==> src/rtl/router_pkt_fifo.sv <==
// router_pkt_fifo: packet-aware FIFO between the router FSM and one output
// port. Every stored word carries a header tag (lfd_state). On the read side
// the block tracks how much of the current packet is left and flags its
// last word (parity).
//
// Ports:
//   clock, resetn      rising-edge clock, synchronous active-low reset
//   soft_reset         synchronous flush (channel timeout), active-high
//   write_enb, data_in, lfd_state   write side; lfd_state tags a header
//   read_enb           read request; data appears one clock later
//   data_out, data_valid, pkt_end   registered read data and qualifiers
//   empty, full, almost_full, almost_empty, count   occupancy status
//   overflow           sticky: a write was attempted while full
module router_pkt_fifo #(
    parameter int DATA_W    = 8,
    parameter int DEPTH     = 16,
    parameter int AFULL_TH  = DEPTH - 2,
    parameter int AEMPTY_TH = 2
) (
    input  logic                     clock,
    input  logic                     resetn,
    input  logic                     soft_reset,
    input  logic                     write_enb,
    input  logic [DATA_W-1:0]        data_in,
    input  logic                     lfd_state,
    input  logic                     read_enb,
    output logic [DATA_W-1:0]        data_out,
    output logic                     data_valid,
    output logic                     pkt_end,
    output logic                     empty,
    output logic                     full,
    output logic                     almost_full,
    output logic                     almost_empty,
    output logic [$clog2(DEPTH):0]   count,
    output logic                     overflow
);

    localparam int AW = $clog2(DEPTH);

    typedef logic [AW:0] ptr_t;
    typedef struct packed {
        logic              lfd;
        logic [DATA_W-1:0] data;
    } entry_t;

    localparam ptr_t              PTR_ONE  = ptr_t'(1);
    localparam ptr_t              AFULL_C  = ptr_t'(AFULL_TH);
    localparam ptr_t              AEMPTY_C = ptr_t'(AEMPTY_TH);
    localparam logic [DATA_W-2:0] REM_ONE  = {{(DATA_W-2){1'b0}}, 1'b1};

    entry_t            mem [DEPTH];
    ptr_t              wr_ptr;
    ptr_t              rd_ptr;
    logic [DATA_W-2:0] pkt_rem;

    logic              flush;
    logic              wr_acc;
    logic              rd_acc;
    entry_t            rd_word;
    logic [DATA_W-2:0] hdr_rem;

    // Pointers carry one extra wrap bit so full and empty are distinguishable.
    assign count        = wr_ptr - rd_ptr;
    assign empty        = (wr_ptr == rd_ptr);
    assign full         = (wr_ptr[AW] != rd_ptr[AW]) &&
                          (wr_ptr[AW-1:0] == rd_ptr[AW-1:0]);
    assign almost_full  = (count >= AFULL_C);
    assign almost_empty = (count <= AEMPTY_C);

    assign flush   = !resetn || soft_reset;
    // full is judged on the registered pointers, so a read in the same cycle
    // does not make room for a write.
    assign wr_acc  = write_enb && !full;
    assign rd_acc  = read_enb && !empty;
    assign rd_word = mem[rd_ptr[AW-1:0]];
    // Header length plus the trailing parity word.
    assign hdr_rem = {1'b0, rd_word.data[DATA_W-1:2]} + REM_ONE;

    // Storage has no reset; pointers alone define what is valid.
    always_ff @(posedge clock) begin
        if (!flush && wr_acc)
            mem[wr_ptr[AW-1:0]] <= {lfd_state, data_in};
    end

    always_ff @(posedge clock) begin
        if (flush) begin
            wr_ptr     <= '0;
            rd_ptr     <= '0;
            pkt_rem    <= '0;
            data_out   <= '0;
            data_valid <= 1'b0;
            pkt_end    <= 1'b0;
            overflow   <= 1'b0;
        end else begin
            if (wr_acc)
                wr_ptr <= wr_ptr + PTR_ONE;
            if (write_enb && full)
                overflow <= 1'b1;

            data_valid <= rd_acc;
            pkt_end    <= 1'b0;
            if (rd_acc) begin
                rd_ptr   <= rd_ptr + PTR_ONE;
                data_out <= rd_word.data;
                if (rd_word.lfd) begin
                    // A header always reloads, truncating any open packet.
                    pkt_rem <= hdr_rem;
                end else if (pkt_rem != '0) begin
                    pkt_rem <= pkt_rem - REM_ONE;
                    pkt_end <= (pkt_rem == REM_ONE);
                end
                // Orphan untagged word: delivered, tracking stays idle.
            end
        end
    end

endmodule

==> config.mk <==
export PLATFORM = ihp-sg13g2
export DESIGN_NAME = router_pkt_fifo
export DESIGN_NICKNAME = d
export VERILOG_FILES = /design/src/rtl/router_pkt_fifo.sv
export SDC_FILE = /design/constraint.sdc
export NUM_CORES = 1
export LEC_CHECK = 0
export ABC_CLOCK_PERIOD_IN_PS = 1650
export BUFFER_PORTS_ARGS = -buffer_cell sg13g2_buf_2
export CAP_MARGIN = 25
export CORE_MARGIN = 20
export CORE_UTILIZATION = 40
export DETAILED_ROUTE_END_ITERATION = 10
export MAX_ROUTING_LAYER = Metal4
export PLACE_DENSITY_LB_ADDON = 0.12
export RECOVER_POWER = 25
export SKIP_CTS_REPAIR_TIMING = 1
export SYNTH_ARGS = -nofsm -noshare
export SYNTH_HDL_FRONTEND = slang
export SYNTH_SLANG_ARGS = --single-unit
==> constraint.sdc <==
create_clock -name clock -period 1.65 [get_ports clock]
set_clock_uncertainty 0.15 [all_clocks]
set_input_delay 0.2475 -clock clock [delete_from_list [all_inputs] [get_ports clock]]
set_output_delay 0.2475 -clock clock [all_outputs]
set_load 0.02 [all_outputs]
Yosys cells after proc, flatten, opt, wreduce, memory -nomap -nowiden --
Memory sizes are Yosys's and may differ from the RTL's. A register that Yosys moved wholly into a read port is not among the register bits. Index checks and enable logic that the tools add are counted.
Cells by class: add/subtract/negate cells 5, multiply operators 0, div/mod/pow operators 0, $lt $le $gt $ge 2, equal/unequal tests 4, shifts and indexed selects 0, multiplexer cells 6, bitwise logic cells 2, reductions and logical operators 14
Operators with widths (number):
- $mux 7 | 2
- $add 5x1->5 const B | 2
- $mux 4 | 2
- $add 6x1->7 const B | 1
- $eq 7x1->1 const B | 1
- $reduce_bool 7->1 | 1
- $sub 7x1->7 const B | 1
- $eq 5x5->1 | 1
- $ge 5x4->1 const B | 1
- $le 5x2->1 const B | 1
- $logic_and 1x1->1 | 5
- $sub 5x5->5 | 1
- $eq 4x4->1 | 1
- $logic_not 1->1 | 4
- $reduce_or 4->1 | 1
- $mux 1 | 2
- $not 1->1 | 2
- $reduce_and 2->1 | 1
- $reduce_bool 2->1 | 1
- $logic_or 1x1->1 | 1
- $ne 1x1->1 | 1
Word-level totals: bits in registers 28, latch bits 0, RAM bits 144, ROM bits 0, bits of input ports 14, word-level logic and storage cells 41, memories 1
Memories:
- mem | depth 16, bits a word 9, read ports 1, clocked after memory_dff 1, write ports 1, RTL line 51 | entry_t mem [DEPTH];

Depth between registers and ports, before layout --
Gate-level depths: netlist (run 1).
depth in word-level cells 7, mapped depth 9, mapped depth without buffers 6

Worst setup path before layout (run 1) --
Ideal clock, no wire load.
path type reg2out, start point reg wr_ptr[2], end point out almost_empty, arrival 1.287 ns, data required time 1.252 ns, path slack -0.035 ns, cell stages (with the launch flop) 8, cells stage by stage dfrbpq_1 > buf_8 > inv_1 > a221oi_1 > o21ai_1 > a21oi_1 > xnor2_1 > nor4_1
Between the ends: longest elaborated chain between the ends 2
Ends and longest elaborated chain:
- start, declared | RTL line 52 | ptr_t wr_ptr;
- start signal, assigned | RTL line 96 | wr_ptr <= wr_ptr + PTR_ONE;
- $sub 5x5->5 | RTL line 63 | assign count = wr_ptr - rd_ptr;
- named net count[4] | RTL line 34 | output logic [$clog2(DEPTH):0] count,
- $le 5x2->1 | RTL line 68 | assign almost_empty = (count <= AEMPTY_C);
- end, declared | RTL line 33 | output logic almost_empty,
The timed path passes the listed nets, and every way through them passes these cells.

Worst setup path after layout (run 1) --
start point reg wr_ptr[1], end point out almost_full
Between the ends: longest elaborated chain between the ends 2
Ends and longest elaborated chain:
- $sub 5x5->5 | RTL line 63
- $ge 5x4->1 | RTL line 67 | assign almost_full = (count >= AFULL_C);
- end, declared | RTL line 32 | output logic almost_full,
No other way between the ends.

==> impl_metrics.yaml, run 1 <==
global_routing:
  initial_antenna_violation_count: 0
  top_usage_layer: "Metal2"
  maximum_number_of_pins_on_one_net_before_global_route_repair: 17
  grt_first_pass_wirelength_um: 42000
  groute.layer.metal3.usage_pct: 11.1
  global_route_overflow: 0
  gr-usage-metal4_pct: 0
  grt_use_total_pct: 9.24
  first_global_vias: 5809
  grt_use_metal2_pct: 16.2
cts:
  cts_tree: "built"
  clock_sink_count: 176
  max-clock-path-buffers: 3
  clock-root-buffer: "sg13g2_buf_8"
  clk_latency_ns: 0.37
  clk_pin_slew_worst_paths_ns: 0.03
  cts-buffers-inserted: 49
  htree_num_levels: 5
synthesis:
  number_of_distinct_standard_cells_referenced_by_the_synthesized_netlist: 37
  ys_seq_area_share_pct: 55.2
  synth_flop_cell: "sg13g2_dfrbpq_1"
  synthCells: 620
  synthesis_stage_register_bit_count: 176
  syn_area_per_cell_um2: 25.2
  synth.yosys.warnings: 1
  synth_area_mm2: 0.0156
status:
  status: "finished with violations"
  violations: "fanout limit, setup timing"
critical_path:
  timing.critical_path.from_type: "flip-flop"
  startpoint: "wr_ptr[1]$_SDFFE_PP0P_"
  worst_ep_required_time_ns: 1.25
  critPathCapture: "almost_full"
  r2r-end: "mem[9][4]$_DFFE_PP_"
  endpoint_arrival_time_on_the_critical_path_ns: 1.47
  cp_common_cell: "sg13g2_nand2b_1"
  highest_fanout_seen_on_the_critical_path: 4
  criticalPathCategory: "flip-flop to primary output"
  cpPeakStageDelay_ns: 0.23
  ff2ff_setup_slack_ns: 0.03
  crit_path_end_kind: "primary output"
  reg2reg_depth: 10
  reg2reg_from: "rd_ptr[1]$_SDFFE_PP0P_"
  worstPathCellList: "nand2b_1, a221oi_1, o21ai_1, a21oi_2, xnor2_1, nand2b_1, buf_2"
  critPathSlowestCell: "sg13g2_a221oi_1"
flow_run:
  maxCapViolCount: 0
die:
  initial_core_util_pct: 41.1
  fp.dieArea_mm2: 0.0564
  die_w_um: 238
  die_y_um: 238
  floorplan.io_pins: 34
  nWellTaps: 0
  placeableCoreArea_mm2: 0.0380
  placementRows: 51
cells_and_area:
  layout.cells.most_common: "sg13g2_tiehi"
  most-common-layout-cells: "sg13g2_tiehi, sg13g2_dfrbpq_1, sg13g2_mux2_1"
  layout-drive-gt1-share_pct: 16.7
  synthToLayoutAreaGrowth_pct: 24.2
  finish.instance_area_mm2: 0.0194
  insertedDiodeCount: 0
  final_net_count: 962
route:
  route.final.wire_length_um: 27800
  route.antenna.remaining_nets: 0
  post_drt_wl_per_cell_um: 28.9
  vias: 5425
  drt_drc_violations_left: 0
  drt_iter0_drc: 200
  viasPerCell: 5.64
  number_of_iterations_in_the_first_detailed_routing_pass: 4
worst_hold_path:
  worst_hold_startpoint: "soft_reset"
  hold_path.class: "input port to flip-flop"
  hold_crit_depth: 4
sta:
  setup_tns_ns: -0.670
  finalCritPeriodShare_pct: 113
  finalSetupViolations: 5
  timing.final.crit_period_ns: 1.87
  fin_hold_ws_ns: 0.0393
  achievable-frequency_mhz: 536
  post-route-worst-setup-slack_ns: -0.215
  timing.final.hold_violations: 0
  number_of_max_fanout_violations_in_the_final_report: 1
  rsz0062_at_grt: "true"
  max_slew.worst_pin.slew_ns: 0.257
  max-slew-margin-rel_pct: 89.8
  slew_violations: 0
placed_design:
  buffer_ports.inserted: 33
  place.detailed.hpwl_um: 21000
  placed_cell_area_mm2: 0.0173
  finalWeightedCongestion: 0.576
pwr:
  power_per_cell_area_mw_per_mm2: 559
  irDropWorstVdd_uv: 8780
  power.static_leakage_nw: 1300
-- layer usage --
layer	routed length, um	share of wire (%)
Metal5	0	0
Metal2	15100	54
Metal3	12600	45
Metal4	136	0.49
-- power by group --
part	switching (mW)	internal (mW)	total [mW]
clock network	1.39	2.91	4.29
logic	0.275	0.264	0.539
registers	0.0469	5.95	6.00
-- synthesized netlist by cell type, types with 2 or more instances --
library cell       n  area (um2)
sg13g2_dfrbpq_1  176        8620
sg13g2_a21oi_1    22         200
sg13g2_or2_1       4        36.3
sg13g2_and2_1      4        36.3
sg13g2_nor2b_1     7        63.5
sg13g2_xor2_1      7         102
sg13g2_nor2_1     25         181
sg13g2_a21o_1      2        25.4
sg13g2_nand4_1     6        65.3
sg13g2_nor3_1      5        45.4
sg13g2_buf_2       7        63.5
sg13g2_buf_4      10         145
sg13g2_nand3_1     9        81.6
sg13g2_a22oi_1     7        75.9
sg13g2_nor2_2      5        54.4
sg13g2_xnor2_1    14         203
sg13g2_buf_1      27         196
sg13g2_or3_1       3        38.1
sg13g2_mux2_2     14         279
sg13g2_o21ai_1    15         136
sg13g2_nand2_1    29         210
sg13g2_nand2b_1    4        36.3
sg13g2_a221oi_1    2        29.0
sg13g2_mux2_1    131        2380
sg13g2_nor4_1      4        43.5
sg13g2_mux4_1     43        1640
sg13g2_inv_1      10        54.4
sg13g2_buf_8      19         448
-- worst min path at each step --
stage,slack (ns),endpoint
6_report,0.04,pkt_rem[0]$_SDFFE_PP0P_
5_1_grt,0.03,pkt_rem[0]$_SDFFE_PP0P_
4_1_cts,-0.09,overflow$_SDFFE_PP0P_
3_5_place_dp,0.13,overflow$_SDFFE_PP0P_
3_3_place_gp,0.13,overflow$_SDFFE_PP0P_
2_1_floorplan,0.15,pkt_end$_SDFF_PP0_
-- area by class of cell --
type	instances	area (um2)
Fill cell	2055	18600
Sequential cell	176	8630
Multi-Input combinational cell	370	6130
Timing Repair Buffer	165	1710
Clock buffer	49	1500
Tie cell	176	1280
Clock inverter	16	87.1
Inverter	10	54.4
-- cell families after synthesis --
family	count (synthesis)	synth area share (%)
and+or+nand+nor	112	6.39
xor gates and xnor gates	21	1.95
buffers and inverters	73	5.81
DFF	176	55.2
muxes	188	27.5
other	1	0.0465
AOI/OAI and AO/OA	49	3.08
-- through the flow --
step / instances / total power [mW] / utilization (%) / worst slack [ns]
2_1_floorplan: 795 / 6.42 / - / 0.0741
3_3_place_gp: 872 / 6.55 / 45.6 / -0.00188
3_5_place_dp: 872 / 6.56 / 45.6 / -0.0160
4_1_cts: 937 / 10.9 / 49.8 / -0.313
5_1_grt: 962 / 11.2 / 51.0 / -0.349
6_report: 962 / 10.8 / 51.0 / -0.215
-- worst max-delay path, delay by kind of cell, from the launching register on --
kind / cells / cell delay [ns]
DFF: 1 / 0.20
and+or+nand+nor: 2 / 0.21
AOI/OAI and AO/OA: 3 / 0.43
xor gates and xnor gates: 1 / 0.15
buffers and inverters: 1 / 0.11
-- flip-flops by register name, indices dropped and copies added, names as in the netlist, named ones only --
| register | count |
|---|---|
| data_out | 8 |
| pkt_end | 1 |
| rd_ptr | 5 |
| overflow | 1 |
| mem | 144 |
| data_valid | 1 |
| pkt_rem | 7 |
| wr_ptr | 5 |
No activity file was read; power rests on OpenSTA's default activity.
==> inputs of run 2 (changes only) <==
CAP_MARGIN = 15   (was 25)
CTS_BUF_LIST = sg13g2_buf_4 sg13g2_buf_8   (was unset)
==> run 2 against run 1 <==
The run still ends with fanout limit, setup timing unresolved; register-to-register slack improved by 0.03 ns; hold slack worse by 0.034 ns; highest routed layer unchanged; first-iteration DRC count is 6.0% lower; sequential cell count unchanged; power is 7.8% lower; via count fell by 0.72%; cell area down 2.7%; maximum frequency rose by 4.1%; die area is the same.
==> impl_metrics.yaml, run 2 (synthesis gave the netlist of run 1 again) <==
status:
  status: "finished with violations"
  violations: "fanout limit, setup timing"
sta:
  timing.final.hold_violations: 0
  max-slew-margin-rel_pct: 88.8
  rsz0062_at_grt: "true"
  post-route-worst-setup-slack_ns: -0.142
  finalCritPeriodShare_pct: 109
  slew_violations: 0
  timing.final.crit_period_ns: 1.79
  number_of_max_fanout_violations_in_the_final_report: 1
  achievable-frequency_mhz: 558
  setup_tns_ns: -0.383
  finalSetupViolations: 3
  max_slew.worst_pin.slew_ns: 0.281
global_routing:
  grt_use_metal2_pct: 15.8
  grt_first_pass_wirelength_um: 41800
  grt_use_total_pct: 9.16
  maximum_number_of_pins_on_one_net_before_global_route_repair: 17
  top_usage_layer: "Metal2"
  first_global_vias: 5816
  global_route_overflow: 0
  groute.layer.metal3.usage_pct: 11.1
  gr-usage-metal4_pct: 0
  initial_antenna_violation_count: 0
cells_and_area:
  layout-drive-gt1-share_pct: 16.7
  layout.cells.most_common: "sg13g2_tiehi"
  synthToLayoutAreaGrowth_pct: 20.8
  insertedDiodeCount: 0
  final_net_count: 954
  utilization_pct: 49.6
  largest_register_ff_count: 144
  most-common-layout-cells: "sg13g2_tiehi, sg13g2_dfrbpq_1, sg13g2_mux2_1"
  final-instance-count-excl-fill: 954
cts:
  clock_sink_count: 176
  cts-buffers-inserted: 49
  htree_num_levels: 5
  max-clock-path-buffers: 3
  clk_pin_slew_worst_paths_ns: 0.03
  clk_latency_ns: 0.30
  cts_tree: "built"
  clock-root-buffer: "sg13g2_buf_8"
route:
  drt_iter0_drc: 188
  number_of_iterations_in_the_first_detailed_routing_pass: 4
  viasPerCell: 5.65
  vias: 5386
  route.antenna.remaining_nets: 0
  route.final.wire_length_um: 27600
  post_drt_wl_per_cell_um: 28.9
  drt_drc_violations_left: 0
critical_path:
  highest_fanout_seen_on_the_critical_path: 3
  worst_ep_required_time_ns: 1.25
  endpoint_arrival_time_on_the_critical_path_ns: 1.39
  timing.critical_path.from_type: "flip-flop"
  crit_path_end_kind: "primary output"
  criticalPathCategory: "flip-flop to primary output"
  startpoint: "rd_ptr[1]$_SDFFE_PP0P_"
  reg2reg_from: "rd_ptr[1]$_SDFFE_PP0P_"
die:
  fp.dieArea_mm2: 0.0564
  placeableCoreArea_mm2: 0.0380
  nWellTaps: 0
  floorplan.io_pins: 34
  die_w_um: 238
  placementRows: 51
  initial_core_util_pct: 41.1
  die_y_um: 238
pwr:
  design_power_total_mw: 9.98
  irDropWorstVdd_uv: 9020
  power.static_leakage_nw: 1310
  power_per_cell_area_mw_per_mm2: 529
worst_hold_path:
  worst_hold_startpoint: "write_enb"
  hold_path.class: "input port to flip-flop"
placed_design:
  post-place-cells: 872
  buffer_ports.inserted: 33
  place.detailed.hpwl_um: 21000
  finalWeightedCongestion: 0.576
flow_run:
  maxCapViolCount: 0
[run 2: cell count changes in the layout (fill, tap and decap cells not counted), moves of 3 or more]
cell,before,now
sg13g2_buf_8,48,61
sg13g2_buf_16,17,1
sg13g2_buf_2,50,53
sg13g2_dlygate4sd3_1,10,2
[run 2: power breakdown]
part	internal [mW]	switching (mW)
registers	5.95	0.0469
clock network	2.20	1.26
logic	0.251	0.272
total	8.41	1.57
[run 2: critical path, stage by stage, from the launching register on]
cell             delay (ns)
sg13g2_dfrbpq_2        0.19
sg13g2_nand2b_1        0.10
sg13g2_a221oi_1        0.23
sg13g2_o21ai_1         0.11
sg13g2_a21oi_2         0.08
sg13g2_xnor2_1         0.15
sg13g2_nand2b_1        0.11
sg13g2_buf_2           0.11
[run 2: worst paths after layout]
path / to / slack (ns) / cells past startpoint
worst max-delay path: almost_full / -0.14 / 7
worst min-delay path: overflow$_SDFFE_PP0P_ / 0.005 / 3
worst max register to register: mem[13][3]$_DFFE_PP_ / 0.06 / 9
worst min register to register: overflow$_SDFFE_PP0P_ / 0.13 / 2
[run 2: routing by layer]
layer | wire length, um | vias up
Metal1 | - | 2884
Metal2 | 14800 | 2467
Metal3 | 12600 | 35
Metal4 | 141 | 0
Metal5 | 0 | -
[run 2: final cells by class]
type	count	area, um2
fill	2100	19200
sequential	176	8630
multi-input combinational	370	6120
timing repair buffer	157	1540
tie	176	1280
clock buffer	49	1160
clock inverter	16	87.1
inverter	10	54.4
[run 2: metrics by stage]
step / setup WS (ns) / instance area, um2 / hold WS [ns]
floorplan: 0.0741 / 16900 / 0.147
global route: -0.268 / 18900 / -0.000552
finish: -0.142 / 18900 / 0.00512
detailed placement: -0.0160 / 17300 / 0.126
CTS: -0.241 / 18600 / -0.0176
global placement: -0.00188 / 17300 / 0.131
==> inputs of run 3 (changes only) <==
BUFFER_PORTS_ARGS = unset   (was -buffer_cell sg13g2_buf_2)
CTS_CLUSTER_DIAMETER = 120   (was unset)
DONT_BUFFER_PORTS = 1   (was unset)
==> run 3 against run 2 <==
The flow still finishes with violations (fanout limit, setup timing); cell count is 3.5% lower; largest cell class unchanged; power rose by 0.48%; first-iteration DRC count grew 24%; non-clock buffer count is 33 lower; sequential power hardly changed; critical path depth stayed put.
==> impl_metrics.yaml, run 3 (synthesis gave the netlist of run 1 again) <==
critical_path:
  timing.critical_path.buf_inv: 1
  cpLargestDelayFamily: "compound AO/OA/AOI/OAI gates"
  highest_fanout_seen_on_the_critical_path: 4
  timing.critical_path.from_type: "flip-flop"
  worst_ep_required_time_ns: 1.25
  endpoint_arrival_time_on_the_critical_path_ns: 1.37
  crit_path_end_kind: "primary output"
  worstPathCellList: "nand2b_1, a221oi_1, o21ai_1, a21oi_2, xnor2_1, buf_2, nand2b_2"
  cpPeakStageDelay_ns: 0.20
  critPathSlowestCell: "sg13g2_a221oi_1"
  criticalPathCategory: "flip-flop to primary output"
pwr:
  irDropWorstVdd_uv: 6670
  power.internal_mw: 8.41
  pwr-share-comb_pct: 5.2
  power.net_switching_mw: 1.62
  power.share.sequential_pct: 59.8
  power.share.clock_pct: 35.0
  power.static_leakage_nw: 1330
  power.share.switching_pct: 16.2
  power_per_cell_area_mw_per_mm2: 536
route:
  route.antenna.remaining_nets: 0
  drt_drc_violations_left: 0
  viasPerCell: 5.74
  vias: 5289
  drt_iter0_drc: 234
  post_drt_wl_per_cell_um: 30.5
  number_of_iterations_in_the_first_detailed_routing_pass: 4
  route.final.wire_length_um: 28100
cells_and_area:
  multi_input_area_mm2: 0.00612
  synthToLayoutAreaGrowth_pct: 19.8
  final-instance-count-excl-fill: 921
  insertedDiodeCount: 0
  most-common-layout-cells: "sg13g2_tiehi, sg13g2_dfrbpq_1, sg13g2_mux2_1"
  fill_cells: 2088
  final_net_count: 921
  layout-drive-gt1-share_pct: 15.4
  sequential_cell_area_mm2: 0.00864
  largest_register_ff_count: 144
  layout.cells.most_common: "sg13g2_tiehi"
global_routing:
  maximum_number_of_pins_on_one_net_before_global_route_repair: 17
  groute.layer.metal3.usage_pct: 11.1
  first_global_vias: 5705
  initial_antenna_violation_count: 0
  grt_use_metal2_pct: 16.4
  grt_first_pass_wirelength_um: 42500
  global_route_overflow: 0
  grt_use_total_pct: 9.32
  gr-usage-metal4_pct: 0
  top_usage_layer: "Metal2"
sta:
  finalCritPeriodShare_pct: 107
  max-slew-margin-rel_pct: 85.1
  timing.final.crit_period_ns: 1.76
  fin_hold_ws_ns: 0.0196
  slew_violations: 0
  achievable-frequency_mhz: 567
  finalSetupViolations: 4
  post-route-worst-setup-slack_ns: -0.114
  number_of_max_fanout_violations_in_the_final_report: 10
  max_slew.worst_pin.slew_ns: 0.373
  timing.final.hold_violations: 0
  rsz0062_at_grt: "true"
placed_design:
  place.detailed.hpwl_um: 20600
  buffer_ports.inserted: 0
  post-place-cells: 831
  finalWeightedCongestion: 0.568
die:
  die_y_um: 238
  placeableCoreArea_mm2: 0.0380
  placementRows: 51
  die_w_um: 238
  initial_core_util_pct: 41.1
  floorplan.io_pins: 34
  nWellTaps: 0
  fp.dieArea_mm2: 0.0564
cts:
  clk_pin_slew_worst_paths_ns: 0.03
  clock_sink_count: 176
  cts-buffers-inserted: 49
  clock-root-buffer: "sg13g2_buf_8"
  htree_num_levels: 5
  clk_latency_ns: 0.31
  max-clock-path-buffers: 3
  cts_tree: "built"
status:
  status: "finished with violations"
  violations: "fanout limit, setup timing"
flow_run:
  maxCapViolCount: 0
worst_hold_path:
  hold_path.class: "input port to flip-flop"
## run 3: area by class of cell
class	instances	share of cell area, %
Tie cell	176	6.83
Timing Repair Buffer	124	7.35
Clock inverter	16	0.465
Inverter	10	0.301
Clock buffer	49	6.18
Sequential cell	176	46.2
Multi-Input combinational cell	370	32.7
## run 3: per-layer routing
layer | vias to the layer above | routed length [um]
Metal2 | 2434 | 15200
Metal4 | 0 | 156
Metal3 | 31 | 12800
Metal5 | - | 0
Metal1 | 2824 | -
## run 3: power by group through the flow
| stage | combinational (mW) | clock [mW] | sequential [mW] |
|---|---|---|---|
| floorplan | 0.384 | 0 | 6.03 |
| global placement | 0.456 | 0 | 6.05 |
| detailed placement | 0.459 | 0 | 6.05 |
| CTS | 0.462 | 3.56 | 6.00 |
| global route | 0.575 | 3.75 | 6.01 |
| finish | 0.518 | 3.51 | 6.00 |
## run 3: final timing paths
check	start	endpoint	slack (ns)	depth (start not counted)
hold / removal	soft_reset	wr_ptr[4]$_SDFFE_PP0P_	0.02	2
hold reg to reg	mem[0][6]$_DFFE_PP_	mem[0][6]$_DFFE_PP_	0.17	1
setup / recovery	rd_ptr[1]$_SDFFE_PP0P_	almost_full	-0.11	7
setup reg to reg	rd_ptr[3]$_SDFFE_PP0P_	pkt_rem[2]$_SDFFE_PP0P_	0.01	10
## run 3: metrics by stage
| step | area, um2 | setup TNS, ns | utilization, % | setup slack, ns | power (mW) |
|---|---|---|---|---|---|
| detailed placement | 17000 | -0.175 | 44.6 | -0.0397 | 6.51 |
| floorplan | 16900 | 0 | - | 0.0741 | 6.42 |
| finish | 18700 | -0.371 | 49.2 | -0.114 | 10.0 |
| global placement | 17000 | -0.231 | 44.6 | -0.0272 | 6.50 |
| CTS | 18200 | -1.14 | 47.9 | -0.235 | 10.0 |
| global route | 18700 | -2.21 | 49.2 | -0.244 | 10.3 |
